$ cat src/rtl/conv_layer_controller.sv
// Layer sequencer for one convolution layer: one image load, then filter load,
// engine start and output store for each filter.
module conv_layer_controller #(
  parameter int ADDR_W = 16,
  parameter int NF_W   = 5
) (
  input  logic              clk,
  input  logic              reset,
  input  logic              start,
  input  logic [ADDR_W-1:0] img_size,
  input  logic [ADDR_W-1:0] filt_size,
  input  logic [NF_W-1:0]   num_filters,
  input  logic [ADDR_W-1:0] img_base,
  input  logic [ADDR_W-1:0] filt_base,
  input  logic [ADDR_W-1:0] out_base,
  output logic              load_enable,
  output logic [ADDR_W-1:0] load_size,
  output logic [ADDR_W-1:0] load_addr,
  input  logic              load_done,
  output logic              conv_start,
  input  logic              conv_done,
  output logic              store_enable,
  output logic [ADDR_W-1:0] store_addr,
  output logic [ADDR_W-1:0] store_size,
  input  logic              store_done,
  output logic [NF_W-1:0]   filter_idx,
  output logic              busy,
  output logic              done,
  output logic              error
);

  typedef enum logic [3:0] {
    IDLE, SETUP, IMG_ISSUE, IMG_WAIT, FLT_ISSUE, FLT_WAIT,
    CONV_ISSUE, CONV_WAIT, ST_ISSUE, ST_WAIT, NEXT, FINISH
  } state_t;

  state_t state_reg, state_next;

  logic [ADDR_W-1:0] filt_size_reg, filt_size_next;
  logic [NF_W-1:0]   nf_reg, nf_next;
  logic [ADDR_W-1:0] osz_reg, osz_next;
  logic [ADDR_W-1:0] fstep_reg, fstep_next;
  logic [ADDR_W-1:0] ostep_reg, ostep_next;
  logic [ADDR_W-1:0] fa_reg, fa_next;
  logic [ADDR_W-1:0] oa_reg, oa_next;

  logic              load_enable_next, conv_start_next, store_enable_next;
  logic [ADDR_W-1:0] load_size_next, load_addr_next, store_addr_next, store_size_next;
  logic [NF_W-1:0]   filter_idx_next;
  logic              busy_next, done_next, error_next;

  logic [ADDR_W-1:0] osz_calc, fstep_calc, ostep_calc;

  // Geometry is derived from the live inputs during SETUP, the cycle they are latched.
  assign osz_calc   = img_size - filt_size + ADDR_W'(1);
  assign fstep_calc = filt_size * filt_size;
  assign ostep_calc = osz_calc * osz_calc;

  always_comb begin
    state_next        = state_reg;
    filt_size_next    = filt_size_reg;
    nf_next           = nf_reg;
    osz_next          = osz_reg;
    fstep_next        = fstep_reg;
    ostep_next        = ostep_reg;
    fa_next           = fa_reg;
    oa_next           = oa_reg;
    load_enable_next  = load_enable;
    load_size_next    = load_size;
    load_addr_next    = load_addr;
    conv_start_next   = 1'b0;
    store_enable_next = store_enable;
    store_addr_next   = store_addr;
    store_size_next   = store_size;
    filter_idx_next   = filter_idx;
    busy_next         = busy;
    done_next         = 1'b0;
    error_next        = error;

    case (state_reg)
      IDLE: begin
        if (start) begin
          state_next = SETUP;
          busy_next  = 1'b1;
          error_next = 1'b0;
        end
      end
      SETUP: begin
        filt_size_next  = filt_size;
        nf_next         = num_filters;
        osz_next        = osz_calc;
        fstep_next      = fstep_calc;
        ostep_next      = ostep_calc;
        filter_idx_next = '0;
        fa_next         = filt_base;
        oa_next         = out_base;
        if (filt_size == '0 || filt_size > img_size) begin
          error_next = 1'b1;
          done_next  = 1'b1;
          state_next = FINISH;
        end else if (num_filters == '0) begin
          done_next  = 1'b1;
          state_next = FINISH;
        end else begin
          state_next       = IMG_ISSUE;
          load_enable_next = 1'b1;
          load_addr_next   = img_base;
          load_size_next   = img_size;
        end
      end
      IMG_ISSUE: state_next = IMG_WAIT;
      IMG_WAIT: begin
        // Enable drops here and comes back one cycle later, so load_block
        // always sees a low cycle between the image and first filter request.
        if (load_done) begin
          state_next       = FLT_ISSUE;
          load_enable_next = 1'b0;
          load_addr_next   = fa_reg;
          load_size_next   = filt_size_reg;
        end
      end
      FLT_ISSUE: begin
        state_next       = FLT_WAIT;
        load_enable_next = 1'b1;
      end
      FLT_WAIT: begin
        if (load_done) begin
          state_next       = CONV_ISSUE;
          load_enable_next = 1'b0;
          conv_start_next  = 1'b1;
        end
      end
      CONV_ISSUE: state_next = CONV_WAIT;
      CONV_WAIT: begin
        if (conv_done) begin
          state_next        = ST_ISSUE;
          store_enable_next = 1'b1;
          store_addr_next   = oa_reg;
          store_size_next   = osz_reg;
        end
      end
      ST_ISSUE: state_next = ST_WAIT;
      ST_WAIT: begin
        if (store_done) begin
          state_next        = NEXT;
          store_enable_next = 1'b0;
        end
      end
      NEXT: begin
        if (filter_idx == nf_reg - NF_W'(1)) begin
          state_next = FINISH;
          done_next  = 1'b1;
        end else begin
          filter_idx_next  = filter_idx + NF_W'(1);
          fa_next          = fa_reg + fstep_reg;
          oa_next          = oa_reg + ostep_reg;
          state_next       = FLT_ISSUE;
          load_enable_next = 1'b1;
          load_addr_next   = fa_reg + fstep_reg;
          load_size_next   = filt_size_reg;
        end
      end
      FINISH: begin
        state_next = IDLE;
        busy_next  = 1'b0;
      end
      default: state_next = IDLE;
    endcase
  end

  always_ff @(posedge clk or posedge reset) begin
    if (reset) begin
      state_reg     <= IDLE;
      filt_size_reg <= '0;
      nf_reg        <= '0;
      osz_reg       <= '0;
      fstep_reg     <= '0;
      ostep_reg     <= '0;
      fa_reg        <= '0;
      oa_reg        <= '0;
      load_enable   <= 1'b0;
      load_size     <= '0;
      load_addr     <= '0;
      conv_start    <= 1'b0;
      store_enable  <= 1'b0;
      store_addr    <= '0;
      store_size    <= '0;
      filter_idx    <= '0;
      busy          <= 1'b0;
      done          <= 1'b0;
      error         <= 1'b0;
    end else begin
      state_reg     <= state_next;
      filt_size_reg <= filt_size_next;
      nf_reg        <= nf_next;
      osz_reg       <= osz_next;
      fstep_reg     <= fstep_next;
      ostep_reg     <= ostep_next;
      fa_reg        <= fa_next;
      oa_reg        <= oa_next;
      load_enable   <= load_enable_next;
      load_size     <= load_size_next;
      load_addr     <= load_addr_next;
      conv_start    <= conv_start_next;
      store_enable  <= store_enable_next;
      store_addr    <= store_addr_next;
      store_size    <= store_size_next;
      filter_idx    <= filter_idx_next;
      busy          <= busy_next;
      done          <= done_next;
      error         <= error_next;
    end
  end

endmodule

$ cat config.mk
export PLATFORM = ihp-sg13g2
export DESIGN_NAME = conv_layer_controller
export DESIGN_NICKNAME = d
export VERILOG_FILES = /design/src/rtl/conv_layer_controller.sv
export SDC_FILE = /design/constraint.sdc
export NUM_CORES = 1
export LEC_CHECK = 0
export BUFFER_PORTS_ARGS = -buffer_cell sg13g2_buf_2
export CORE_MARGIN = 35
export CORE_UTILIZATION = 35
export CTS_CLUSTER_SIZE = 8
export DETAILED_ROUTE_END_ITERATION = 8
export SLEW_MARGIN = 10
export SYNTH_ARGS = -nofsm -noshare
export SYNTH_HDL_FRONTEND = slang
export SYNTH_SLANG_ARGS = --single-unit
$ cat constraint.sdc
create_clock -name clk -period 7.1 [get_ports clk]
set_clock_uncertainty 0.2 [all_clocks]
set_input_delay 0 -clock clk [delete_from_list [all_inputs] [get_ports clk]]
set_output_delay 0 -clock clk [all_outputs]
set_load 0.05 [all_outputs]
# Word level (Yosys, flattened, before mapping)
# Cells that the tools add are included.
[classes] add_sub_neg=6 n_mul=2 order_cmp=1 eq_ne=22 muxes=43 reduce_logical=19
[op_table] operator="$mux 16" n=9
[op_table] operator="$pmux 16 s3" n=2
[op_table] operator="$pmux 16 s2" n=2
[op_table] operator="$pmux 4 s11" n=1
[op_table] operator="$add 16x16->16" n=2
[op_table] operator="$mul 16x16->16" n=2
[op_table] operator="$mux 4" n=8
[op_table] operator="$ne 2x2->1 const B" n=9
[op_table] operator="$add 16x1->16 const B" n=1
[op_table] operator="$eq 4x3->1 const B" n=4
[op_table] operator="$eq 4x4->1 const B" n=4
[op_table] operator="$gt 16x16->1" n=1
[op_table] operator="$logic_not 16->1" n=1
[op_table] operator="$sub 16x16->16" n=1
[op_table] operator="$reduce_and 5->1" n=3
[op_table] operator="$mux 1" n=14
[op_table] operator="$pmux 5 s2" n=1
[op_table] operator="$eq 4x2->1 const B" n=2
[op_table] operator="$pmux 1 s2" n=4
[op_table] operator="$reduce_bool 2->1" n=4
[op_table] operator="$reduce_and 2->1" n=3
[op_table] operator="$reduce_and 3->1" n=2
[op_table] operator="$add 5x1->5 const B" n=1
[op_table] operator="$eq 5x5->1" n=1
[op_table] operator="11 further kinds" n=11
[totals] reg_bits=180 inputBits=91 out_inout_bits=75 word_cells=112

# Logic depth before layout (Yosys ltp)
# Gate-level depths: netlist (run 1).
[depth] depth_word=4 depth_mapped=30 mapped_depth_nobuf=20

# Worst setup path before layout (run 1)
# Ideal clock, no wire load.
[synth_path] kind="input to register" startpoint="input img_size[0]" endpoint="register ostep_reg[15]" setup_ns=0.116 arrival_ns=3.484 required_time_ns=6.784 setup_slack_ns=3.300 cell_stages=30 path_buffers=10 cell_sequence="buf_8 > nor2b_2 > buf_8 > nand3_1 > buf_4 > a221oi_1 > buf_2 > a21o_1 > buf_8 > mux2_1 > buf_2 > a221oi_1 > buf_2 > or4_1 > and4_1 > buf_4 > and2_1 > buf_4 > mux2_1 > a221oi_1 > xnor2_1 > buf_4 > xnor2_1 > nand3_1 > a221oi_1 > nor3_1 > a221oi_1 > o21ai_1 > a221oi_1 > or3_1"
[synth_via] elab_chain_len=3
[synth_rtl] item="start: declaration" line_no="10" rtl="input logic [ADDR_W-1:0] img_size,"
[synth_rtl] item="$sub 16x16->16" line_no="55" rtl="assign osz_calc = img_size - filt_size + ADDR_W'(1);"
[synth_rtl] item="$add 16x1->16" line_no="55"
[synth_rtl] item="$mul 16x16->16" line_no="57" rtl="assign ostep_calc = osz_calc * osz_calc;"
[synth_rtl] item="end signal: assignment" line_no="198" rtl="ostep_reg <= ostep_next;"
[synth_rtl] item="end: declaration" line_no="43" rtl="logic [ADDR_W-1:0] ostep_reg, ostep_next;"
# No other way between the ends.
# A chain may end at the register's enable or synchronous reset.

# Worst setup path after layout (run 1)
[layout_path] startpoint="input filt_size[1]" endpoint="register ostep_reg[15]"
[layout_via] elab_chain_len=3
[layout_rtl] item="start: declaration" line_no="11" rtl="input logic [ADDR_W-1:0] filt_size,"
[layout_rtl] item="$sub 16x16->16" line_no="55"
[layout_rtl] item="$add 16x1->16" line_no="55"
[layout_rtl] item="$mul 16x16->16" line_no="57"
# No other way between the ends.

==> results of run 1 <==
## final cells by class
cell class / instances / area (um2)
repair buffers: 466 / 4560
clock inverters: 16 / 87.1
flip-flops and latches: 176 / 8620
inverters: 94 / 512
fillers: 6531 / 62100
clock buffers: 49 / 2220
multi-input cells: 2265 / 23500
## per-layer routing
layer / share of wire / vias up / GRT usage
Metal1: - / 10222 / -
Metal3: 0.52 / 441 / 0.138
Metal4: 0.027 / 4 / 0.000299
Metal5: 0.00084 / - / 0
Metal2: 0.46 / 9201 / 0.151
## cells by family (layout without fill, tap and decap cells)
family / Yosys count / count (layout) / share of synthesized area
AOI/OAI and AO/OA: 744 / 744 / 0.209
xor gates and xnor gates: 338 / 338 / 0.137
buffers and inverters: 454 / 625 / 0.105
DFF: 176 / 176 / 0.240
muxes: 94 / 94 / 0.0481
and+or+nand+nor: 1089 / 1089 / 0.261
## placed cells by master (no fill, tap or decap), types with 69 or more instances in the layout
master,instances
a221oi_1,70
xnor2_1,258
a21o_1,69
nand2b_1,75
xor2_1,80
dlygate4sd3_1,97
dfrbpq_1,176
nor2_1,196
a21oi_1,213
buf_2,165
buf_1,204
nand3_1,91
o21ai_1,331
mux2_1,91
inv_1,110
nand2_1,351
## power breakdown
group,total (mW),internal [mW],switching (mW)
logic,4.41,1.76,2.64
clock network,1.44,1.01,0.425
registers,2.25,2.01,0.243
## through the flow
stage,std cells,setup slack (ns),instance area (um2),hold WS [ns],total power [mW]
after floorplan,2895,3.30,35900,-0.104,5.80
after global placement,2904,2.45,35600,-0.0289,6.53
after detailed placement,2904,2.35,35600,-0.0229,6.59
after CTS,3053,2.30,39300,0.00198,8.07
after global routing,3066,1.90,39500,0.0122,8.65
final,3066,2.15,39500,0.0771,8.09
## worst max-delay path, cell delays in order
cell	delay (ns)
dlygate4sd3_1	0.36
buf_2	0.12
buf_1	0.13
nand2b_1	0.15
nor2_1	0.08
a221oi_1	0.45
a21o_1	0.23
nand4_1	0.29
xor2_1	0.27
o21ai_1	0.32
mux2_2	0.21
xnor2_1	0.32
xnor2_1	0.23
xor2_1	0.21
xnor2_1	0.26
xnor2_1	0.22
nand3_1	0.14
a221oi_1	0.23
nor3_1	0.10
a221oi_1	0.21
o21ai_1	0.12
a221oi_1	0.17
or3_1	0.11
## final timing paths
| kind | depth (start not counted) | endpoint |
|---|---|---|
| setup reg to reg | 19 | load_addr[14] |
| setup / recovery | 23 | ostep_reg[15] |
| min in group asynchronous | 3 | fa_reg[0] |
| hold / removal | 2 | fstep_reg[9] |
| hold reg to reg | 2 | fstep_reg[9] |
| max in group asynchronous | 8 | filter_idx[0] |
==> flow_metrics.env, run 1 <==
export IMPL_outcome="finished with violations"
export IMPL_violations="fanout limit"
export IMPL_num_vias=19868
export IMPL_synthDominantCellAreaShare=0.240
export IMPL_post_cts_setup_buffers=0
export IMPL_post_route_period_util=0.697
export IMPL_fmax_mhz=202
export IMPL_gp_congestion=0.565
export IMPL_r2r_start="filt_size_reg[0]"
export IMPL_timing_worst_setup_path_type="primary input to flop"
export IMPL_grt_use_total=0.0721
export IMPL_dieArea_um2=152000
export IMPL_die_x_um=390
export IMPL_critPathArrivalTime_ns=4.95
export IMPL_cts_tree="built"
export IMPL_cp_required_ns=7.10
export IMPL_vdd_drop_max_mv=7.62
export IMPL_path_clk_slew_ns=0.02
export IMPL_yosys_top_cells_count="nand2_1, o21ai_1, buf_1"
export IMPL_hold_viol_final=0
export IMPL_dieHeight_um=390
export IMPL_cp_max_fo=8
export IMPL_tns_ns=0
export IMPL_synth_seq_cells=176
export IMPL_cts_root_buf="buf_16"
export IMPL_slew_viol_final=0
export IMPL_startpoint_type="primary input"
export IMPL_routed_wl_mm=88.2
export IMPL_synth_ff_type="dfrbpq_1"
export IMPL_htreeDepth=5
export IMPL_io_buffers=165
export IMPL_pin_count=166
export IMPL_grt_pass1_vias=19741
export IMPL_tightestPinTransition_ns=0.506
export IMPL_grt_pass1_wl_mm=133
export IMPL_postSynthCellCount=2895
export IMPL_timing_final_crit_period_ns=4.95
export IMPL_viasPerCell=6.48
export IMPL_synth_area_leaders="dfrbpq_1, xnor2_1, o21ai_1"
export IMPL_cp_end_kind="flop"
export IMPL_start_util=0.353
export IMPL_synth_most_common_cell="nand2_1"
export IMPL_cts_sinks=176
export IMPL_taps=0
export IMPL_syn_num_nets=2986
export IMPL_cts_repair_resized=0
export IMPL_place_hpwl_mm=70.0
export IMPL_cts_hold_buf=84
export IMPL_postSynthAreaPerCell_um2=12.4
export IMPL_drv_fanout=1
export IMPL_worstHoldStart="fstep_reg[9]"
export IMPL_clk_latency_ns=0.31
export IMPL_drive_gt1_frac=0.0786
export IMPL_cts_max_path_buffers=3
export IMPL_synth_area_leader_cell="dfrbpq_1"
export IMPL_grt_setup_unrepaired="false"
export IMPL_drtIter0Drc=1081
export IMPL_synth_warnings=1
export IMPL_setup_viol=0
export IMPL_power_leakage_nw=4100
export IMPL_finish_utilization=0.389
export IMPL_drt_metal2_wl_mm=40.3
export IMPL_dr_wl_metal3_mm=45.5
export IMPL_antenna_found_initial=0
export IMPL_synth_area_um2=35900
export IMPL_antenna_cells=0
export IMPL_relSlewSlack=0.798
export IMPL_crit_start="filt_size[1]"
export IMPL_ys_types=40
export IMPL_numCtsBuffers=49
export IMPL_rrSetupSlack_ns=3.71
export IMPL_wl_per_cell_um=28.8
export IMPL_firstDrtPassIters=4
export IMPL_rows=84
export IMPL_area_growth_pct=10.0
export IMPL_yosysSeqAreaShare=0.240
export IMPL_drc=0
export IMPL_worst_hold_path_type="flop to flop"
export IMPL_grt_max_degree=17
export IMPL_core_area_um2=102000
export IMPL_p_per_area_nw_per_um2=205
export IMPL_final_net_count=3143
export IMPL_wl_metal4_mm=2.40
export IMPL_max_cap_violations=0
export IMPL_postRouteAntennaNets=0
export IMPL_grt_overflow=0
(Power assumes the default switching activity.)
==> run 2, diff against run 1 <==
==> constraint.sdc (replaced) <==
create_clock -name clk -period 4.85 [get_ports clk]
set_clock_uncertainty 0.2 [all_clocks]
set_input_delay 0 -clock clk [delete_from_list [all_inputs] [get_ports clk]]
set_output_delay 0 -clock clk [all_outputs]
set_load 0.05 [all_outputs]
==> run 2 against run 1 <==
  * The run still ends with fanout limit unresolved
  * Combinational power grew 48%
  * Cell count increased by 0.72%
  * Design area up 0.45%
  * Global-route usage grew 0.095 points
  * Worst setup slack got worse by 2.0 ns
  * Flip-flop and latch count is the same
  * Critical path type unchanged
==> flow_metrics.env, run 2 (same netlist as run 1, synthesis figures left out) <==
export IMPL_dp_cells=2916
export IMPL_place_area_um2=35700
export IMPL_slew_viol_final=0
export IMPL_cp_end_kind="flop"
export IMPL_hold_viol_final=0
export IMPL_cts_tree="built"
export IMPL_tightestPinTransition_ns=0.648
export IMPL_grt_use_total=0.0731
export IMPL_routed_wl_mm=88.7
export IMPL_drt_metal2_wl_mm=41.1
export IMPL_drv_fanout=1
export IMPL_reg2regPathDepth=19
export IMPL_dr_wl_metal3_mm=44.6
export IMPL_reg2reg_to="load_addr[14]"
export IMPL_max_cap_violations=0
export IMPL_p_per_area_nw_per_um2=299
export IMPL_timing_worst_setup_path_type="primary input to flop"
export IMPL_viasPerCell=6.53
export IMPL_timing_final_crit_period_ns=4.67
export IMPL_dp_slack_ns=0.173
export IMPL_setup_viol=0
export IMPL_cts_max_path_buffers=3
export IMPL_place_hpwl_mm=70.3
export IMPL_worst_hold_path_type="primary input to flop"
export IMPL_grt_pass1_vias=19891
export IMPL_layout_common_cells="nand2_1, o21ai_1, xnor2_1, buf_1, a21oi_1"
export IMPL_violations="fanout limit"
export IMPL_fmax_mhz=214
export IMPL_grt_max_degree=17
export IMPL_drc=0
export IMPL_fin_ws_ns=0.185
export IMPL_numCtsBuffers=49
export IMPL_fin_area_um2=39700
export IMPL_antenna_cells=0
export IMPL_die_x_um=390
export IMPL_power_leakage_nw=4090
export IMPL_rrSetupSlack_ns=1.53
export IMPL_grt_overflow=0
export IMPL_path_clk_slew_ns=0.03
export IMPL_clk_latency_ns=0.31
export IMPL_grtUsagemetal4=0.000516
export IMPL_cts_sinks=176
export IMPL_startpoint_type="primary input"
export IMPL_io_buffers=165
export IMPL_r2r_start="filt_size_reg[0]"
export IMPL_taps=0
export IMPL_tns_ns=0
export IMPL_dieHeight_um=390
export IMPL_cp_required_ns=4.84
export IMPL_cp_max_fo=8
export IMPL_final_net_count=3165
export IMPL_holdPathStages=5
export IMPL_drtIter0Drc=1111
export IMPL_drive_gt1_frac=0.0806
export IMPL_outcome="finished with violations"
export IMPL_relSlewSlack=0.742
export IMPL_start_util=0.353
export IMPL_post_route_period_util=0.962
export IMPL_antenna_found_initial=0
export IMPL_dieArea_um2=152000
export IMPL_critPathArrivalTime_ns=4.66
export IMPL_cts_root_buf="buf_16"
export IMPL_postRouteAntennaNets=0
export IMPL_pin_count=166
export IMPL_wl_metal4_mm=2.75
export IMPL_final_common_cell="nand2_1"
export IMPL_area_growth_pct=10.5
export IMPL_rows=84
export IMPL_core_area_um2=102000
export IMPL_worstHoldStart="filt_size[0]"
export IMPL_firstDrtPassIters=5
export IMPL_busiest_layer="Metal2"
export IMPL_whs_endpoint="ostep_reg[4]"
export IMPL_htreeDepth=5
export IMPL_vdd_drop_max_mv=5.80
export IMPL_final_cell_count_no_fill=3088
export IMPL_wl_per_cell_um=28.7
export IMPL_grtUsagemetal3=0.137
export IMPL_grt_use_metal2=0.156
export IMPL_grt_pass1_wl_mm=134
export IMPL_gp_congestion=0.564
export IMPL_num_vias=20176
==> run 2: repair_timing <==
item / in CTS / in global routing
setup buffers: 0 / 11
hold buffers: 90 / 6
resized for setup: 0 / 2
endpoints found under the hold margin: 109 / 6
setup endpoints to repair: 0 / 2
==> run 2: metal layers <==
| layer | up-vias | share of wire |
|---|---|---|
| Metal5 | - | 0.0026 |
| Metal4 | 21 | 0.031 |
| Metal3 | 518 | 0.50 |
| Metal2 | 9376 | 0.46 |
| Metal1 | 10261 | - |
==> run 2: critical path, cell delays in order <==
cell           delay [ns]
dlygate4sd3_1        0.40
buf_2                0.13
buf_1                0.13
nand2b_1             0.13
nor2_1               0.08
a221oi_1             0.41
a221oi_1             0.21
nor4_2               0.30
buf_1                0.28
nand3b_1             0.22
a221oi_1             0.24
buf_1                0.22
xnor2_1              0.18
xor2_1               0.20
xnor2_1              0.13
buf_2                0.13
xnor2_1              0.16
nand3_1              0.14
a221oi_1             0.24
nor3_1               0.10
a221oi_1             0.21
o21ai_1              0.12
a221oi_1             0.18
or3_1                0.12
==> run 2: stage by stage <==
| step | util | total power, mW | hold WS (ns) |
|---|---|---|---|
| 2_1_floorplan | - | 8.49 | -0.104 |
| 3_3_place_gp | 0.351 | 9.58 | -0.0208 |
| 3_5_place_dp | 0.351 | 9.66 | -0.0164 |
| 4_1_cts | 0.389 | 11.8 | 0.00234 |
| 5_1_grt | 0.391 | 12.7 | 0.0202 |
| 6_report | 0.391 | 11.9 | 0.0520 |
==> run 2: area by class of cell <==
class	instances	area (um2)
sequential	176	8620
fill	6530	62000
clock buffer	49	2220
clock inverter	16	87.1
multi-input combinational	2265	23500
timing repair buffer	488	4730
inverter	94	512
==> run 2: report_power, final <==
group | internal, mW | switching (mW)
sequential | 2.94 | 0.341
clock | 1.47 | 0.614
combinational | 2.62 | 3.90
==> run 2: worst max path at each step <==
stage                      start       endpoint  cells after the start
global route         img_size[0]  ostep_reg[15]                     24
detailed placement  filt_size[1]  ostep_reg[15]                     23
global placement    filt_size[1]  ostep_reg[15]                     24
finish              filt_size[1]  ostep_reg[15]                     24
CTS                 filt_size[1]  ostep_reg[15]                     24
floorplan            img_size[0]  ostep_reg[15]                     30
==> run 3, diff against run 2 <==
==> constraint.sdc (replaced) <==
create_clock -name clk -period 4.85 [get_ports clk]
set_clock_uncertainty 0.2 [all_clocks]
set_input_delay 0.485 -clock clk [delete_from_list [all_inputs] [get_ports clk]]
set_output_delay 0.485 -clock clk [all_outputs]
set_load 0.05 [all_outputs]
==> run 3 against run 2 <==
  * Wire length down 2.4%
  * Non-clock buffer count shrank 63
  * Combinational power is 2% lower
  * Cell count is 2.0% lower
  * Flip-flop and latch count unchanged
  * Register-to-register slack got worse by 0.02 ns
  * Hold slack better by 0.024 ns
  * The flow still finishes with violations (fanout limit)
  * Fmax grew 3.5%
  * Via count is 2.5% lower
  * Die area unchanged
  * Worst setup slack gained 0.16 ns
  * Sequential power about the same
==> flow_metrics.env, run 3 (same netlist as run 1, synthesis figures left out) <==
export IMPL_gp_congestion=0.563
export IMPL_worst_hold_path_type="flop to flop"
export IMPL_power_leakage_nw=4130
export IMPL_max_cap_violations=0
export IMPL_fmax_mhz=222
export IMPL_cp_end_kind="flop"
export IMPL_timing_worst_setup_path_type="primary input to flop"
export IMPL_final_net_count=3102
export IMPL_cpPeakStageDelay_ns=0.30
export IMPL_pin_count=166
export IMPL_finish_utilization=0.377
export IMPL_final_cell_count_no_fill=3025
export IMPL_drv_fanout=1
export IMPL_post_route_period_util=0.929
export IMPL_rows=84
export IMPL_relSlewSlack=0.765
export IMPL_dp_slack_ns=-0.0327
export IMPL_viasPerCell=6.50
export IMPL_start_util=0.353
export IMPL_num_vias=19666
export IMPL_p_int_mw=6.99
export IMPL_cp_slowest_cell="xnor2_1"
export IMPL_cp_max_fo=8
export IMPL_numCtsBuffers=49
export IMPL_place_hpwl_mm=70.6
export IMPL_firstDrtPassIters=4
export IMPL_cts_max_path_buffers=3
export IMPL_dp_cells=2951
export IMPL_hold_viol_final=0
export IMPL_die_x_um=390
export IMPL_grt_use_total=0.0712
export IMPL_antenna_found_initial=0
export IMPL_timing_final_crit_period_ns=4.51
export IMPL_drt_metal2_wl_mm=38.9
export IMPL_drive_gt1_frac=0.0833
export IMPL_cp_cell_sequence="buf_2 -> xnor2_1 -> mux2_1 -> o21ai_1 -> and4_1 -> or4_1 -> buf_1 -> nor2_1 -> o21ai_1 -> nand2_1 -> nand2_1 -> nand3_1 -> xnor2_1 -> xnor2_1 -> xnor2_1 -> xnor2_1 -> o21ai_1 -> nand3b_1 -> a221oi_1 -> o21ai_1 -> a221oi_1 -> or3_1"
export IMPL_cts_root_buf="buf_16"
export IMPL_place_area_um2=36000
export IMPL_critPathArrivalTime_ns=4.51
export IMPL_p_clk_frac=0.178
export IMPL_area_growth_pct=6.82
export IMPL_p_sw_frac=0.405
export IMPL_cts_tree="built"
export IMPL_tightestPinTransition_ns=0.589
export IMPL_p_per_area_nw_per_um2=307
export IMPL_startpoint_type="primary input"
export IMPL_routed_wl_mm=86.5
export IMPL_outcome="finished with violations"
export IMPL_final_common_cell="nand2_1"
export IMPL_dieHeight_um=390
export IMPL_slew_viol_final=0
export IMPL_combPwrFrac=0.544
export IMPL_setup_viol=0
export IMPL_seqPwrFrac=0.278
export IMPL_clk_latency_ns=0.31
export IMPL_grt_pass1_vias=19354
export IMPL_path_clk_slew_ns=0.02
export IMPL_dr_wl_metal3_mm=45.0
export IMPL_cp_required_ns=4.85
export IMPL_fill_cells=6635
export IMPL_p_switching_mw=4.77
export IMPL_fin_area_um2=38400
export IMPL_drtIter0Drc=1017
export IMPL_taps=0
export IMPL_wl_metal4_mm=2.45
export IMPL_grt_overflow=0
export IMPL_layout_common_cells="nand2_1, o21ai_1, xnor2_1, buf_1, a21oi_1"
export IMPL_wl_per_cell_um=28.6
export IMPL_fin_ws_ns=0.342
export IMPL_core_area_um2=102000
export IMPL_violations="fanout limit"
export IMPL_vdd_drop_max_mv=5.63
export IMPL_postRouteAntennaNets=0
export IMPL_dieArea_um2=152000
export IMPL_drc=0
export IMPL_power_mw=11.8
export IMPL_multiInputGateArea_um2=23500
export IMPL_htreeDepth=5
export IMPL_antenna_cells=0
export IMPL_grt_setup_unrepaired="false"
export IMPL_cts_sinks=176
export IMPL_io_buffers=165
export IMPL_seqCellArea_um2=8620
export IMPL_grt_max_degree=17
export IMPL_grt_pass1_wl_mm=130
export IMPL_path_common_cell="xnor2_1"
-- run 3: cell count changes in the layout (fill, tap and decap cells not counted) --
cell | previous run | this run
buf_2 | 170 | 176
buf_4 | 1 | 0
a21oi_2 | 3 | 1
buf_1 | 221 | 249
a21oi_1 | 211 | 213
dlygate4sd3_1 | 96 | 0
-- run 3: worst paths after layout --
kind                       slack [ns]        startpoint             to  depth (start not counted)
setup / recovery                 0.34       img_size[6]  ostep_reg[15]                         22
hold / removal                   0.08        osz_reg[6]     osz_reg[6]                          2
setup reg to reg                 1.51  filt_size_reg[0]  load_addr[14]                         19
hold reg to reg                  0.08        osz_reg[6]     osz_reg[6]                          2
max in group asynchronous        2.94             reset   load_size[3]                          7
min in group asynchronous        0.31             reset   state_reg[0]                          2
-- run 3: layout make-up --
type / instances / share of cell area
Timing Repair Buffer: 425 / 0.0887
Clock buffer: 49 / 0.0579
Sequential cell: 176 / 0.225
Clock inverter: 16 / 0.00227
Inverter: 94 / 0.0133
Multi-Input combinational cell: 2265 / 0.613
-- run 3: critical path, delay by kind of cell --
family                 cells  cell delay [ns]
AO/OA/AOI/OAI              6             1.11
multiplexers               1             0.25
buffers and inverters      2             0.29
XOR/XNOR                   5             1.03
AND/OR/NAND/NOR            8             1.32
-- run 3: through the flow --
| stage | setup TNS, ns | hold slack [ns] |
|---|---|---|
| CTS | 0 | 0.0813 |
| finish | 0 | 0.0762 |
| detailed placement | -0.0327 | 0.0754 |
| global route | 0 | 0.0646 |
| floorplan | 0 | 0.0605 |
| global placement | 0 | 0.0711 |
-- run 3: power by group through the flow --
stage          Clock (mW)  Sequential (mW)  Combinational, mW
5_1_grt              2.18             3.34               7.08
3_5_place_dp            0             3.29               6.36
6_report             2.09             3.27               6.40
4_1_cts              2.10             3.29               6.39
3_3_place_gp            0             3.29               6.29
2_1_floorplan           0             3.54               4.95
-- run 3: routing by layer --
metal   vias to the layer above  share of wire  global-route usage
Metal3                      431           0.52               0.137
Metal1                    10153              -                   -
Metal5                        -         0.0013                   0
Metal2                     9070           0.45               0.148
Metal4                       12          0.028            0.000272
-- run 3: repair_timing --
item,in CTS,in global routing
setup endpoints to repair,0,2
setup buffers,0,9
resized for setup,0,0
hold buffers,0,0
endpoints found under the hold margin,0,0
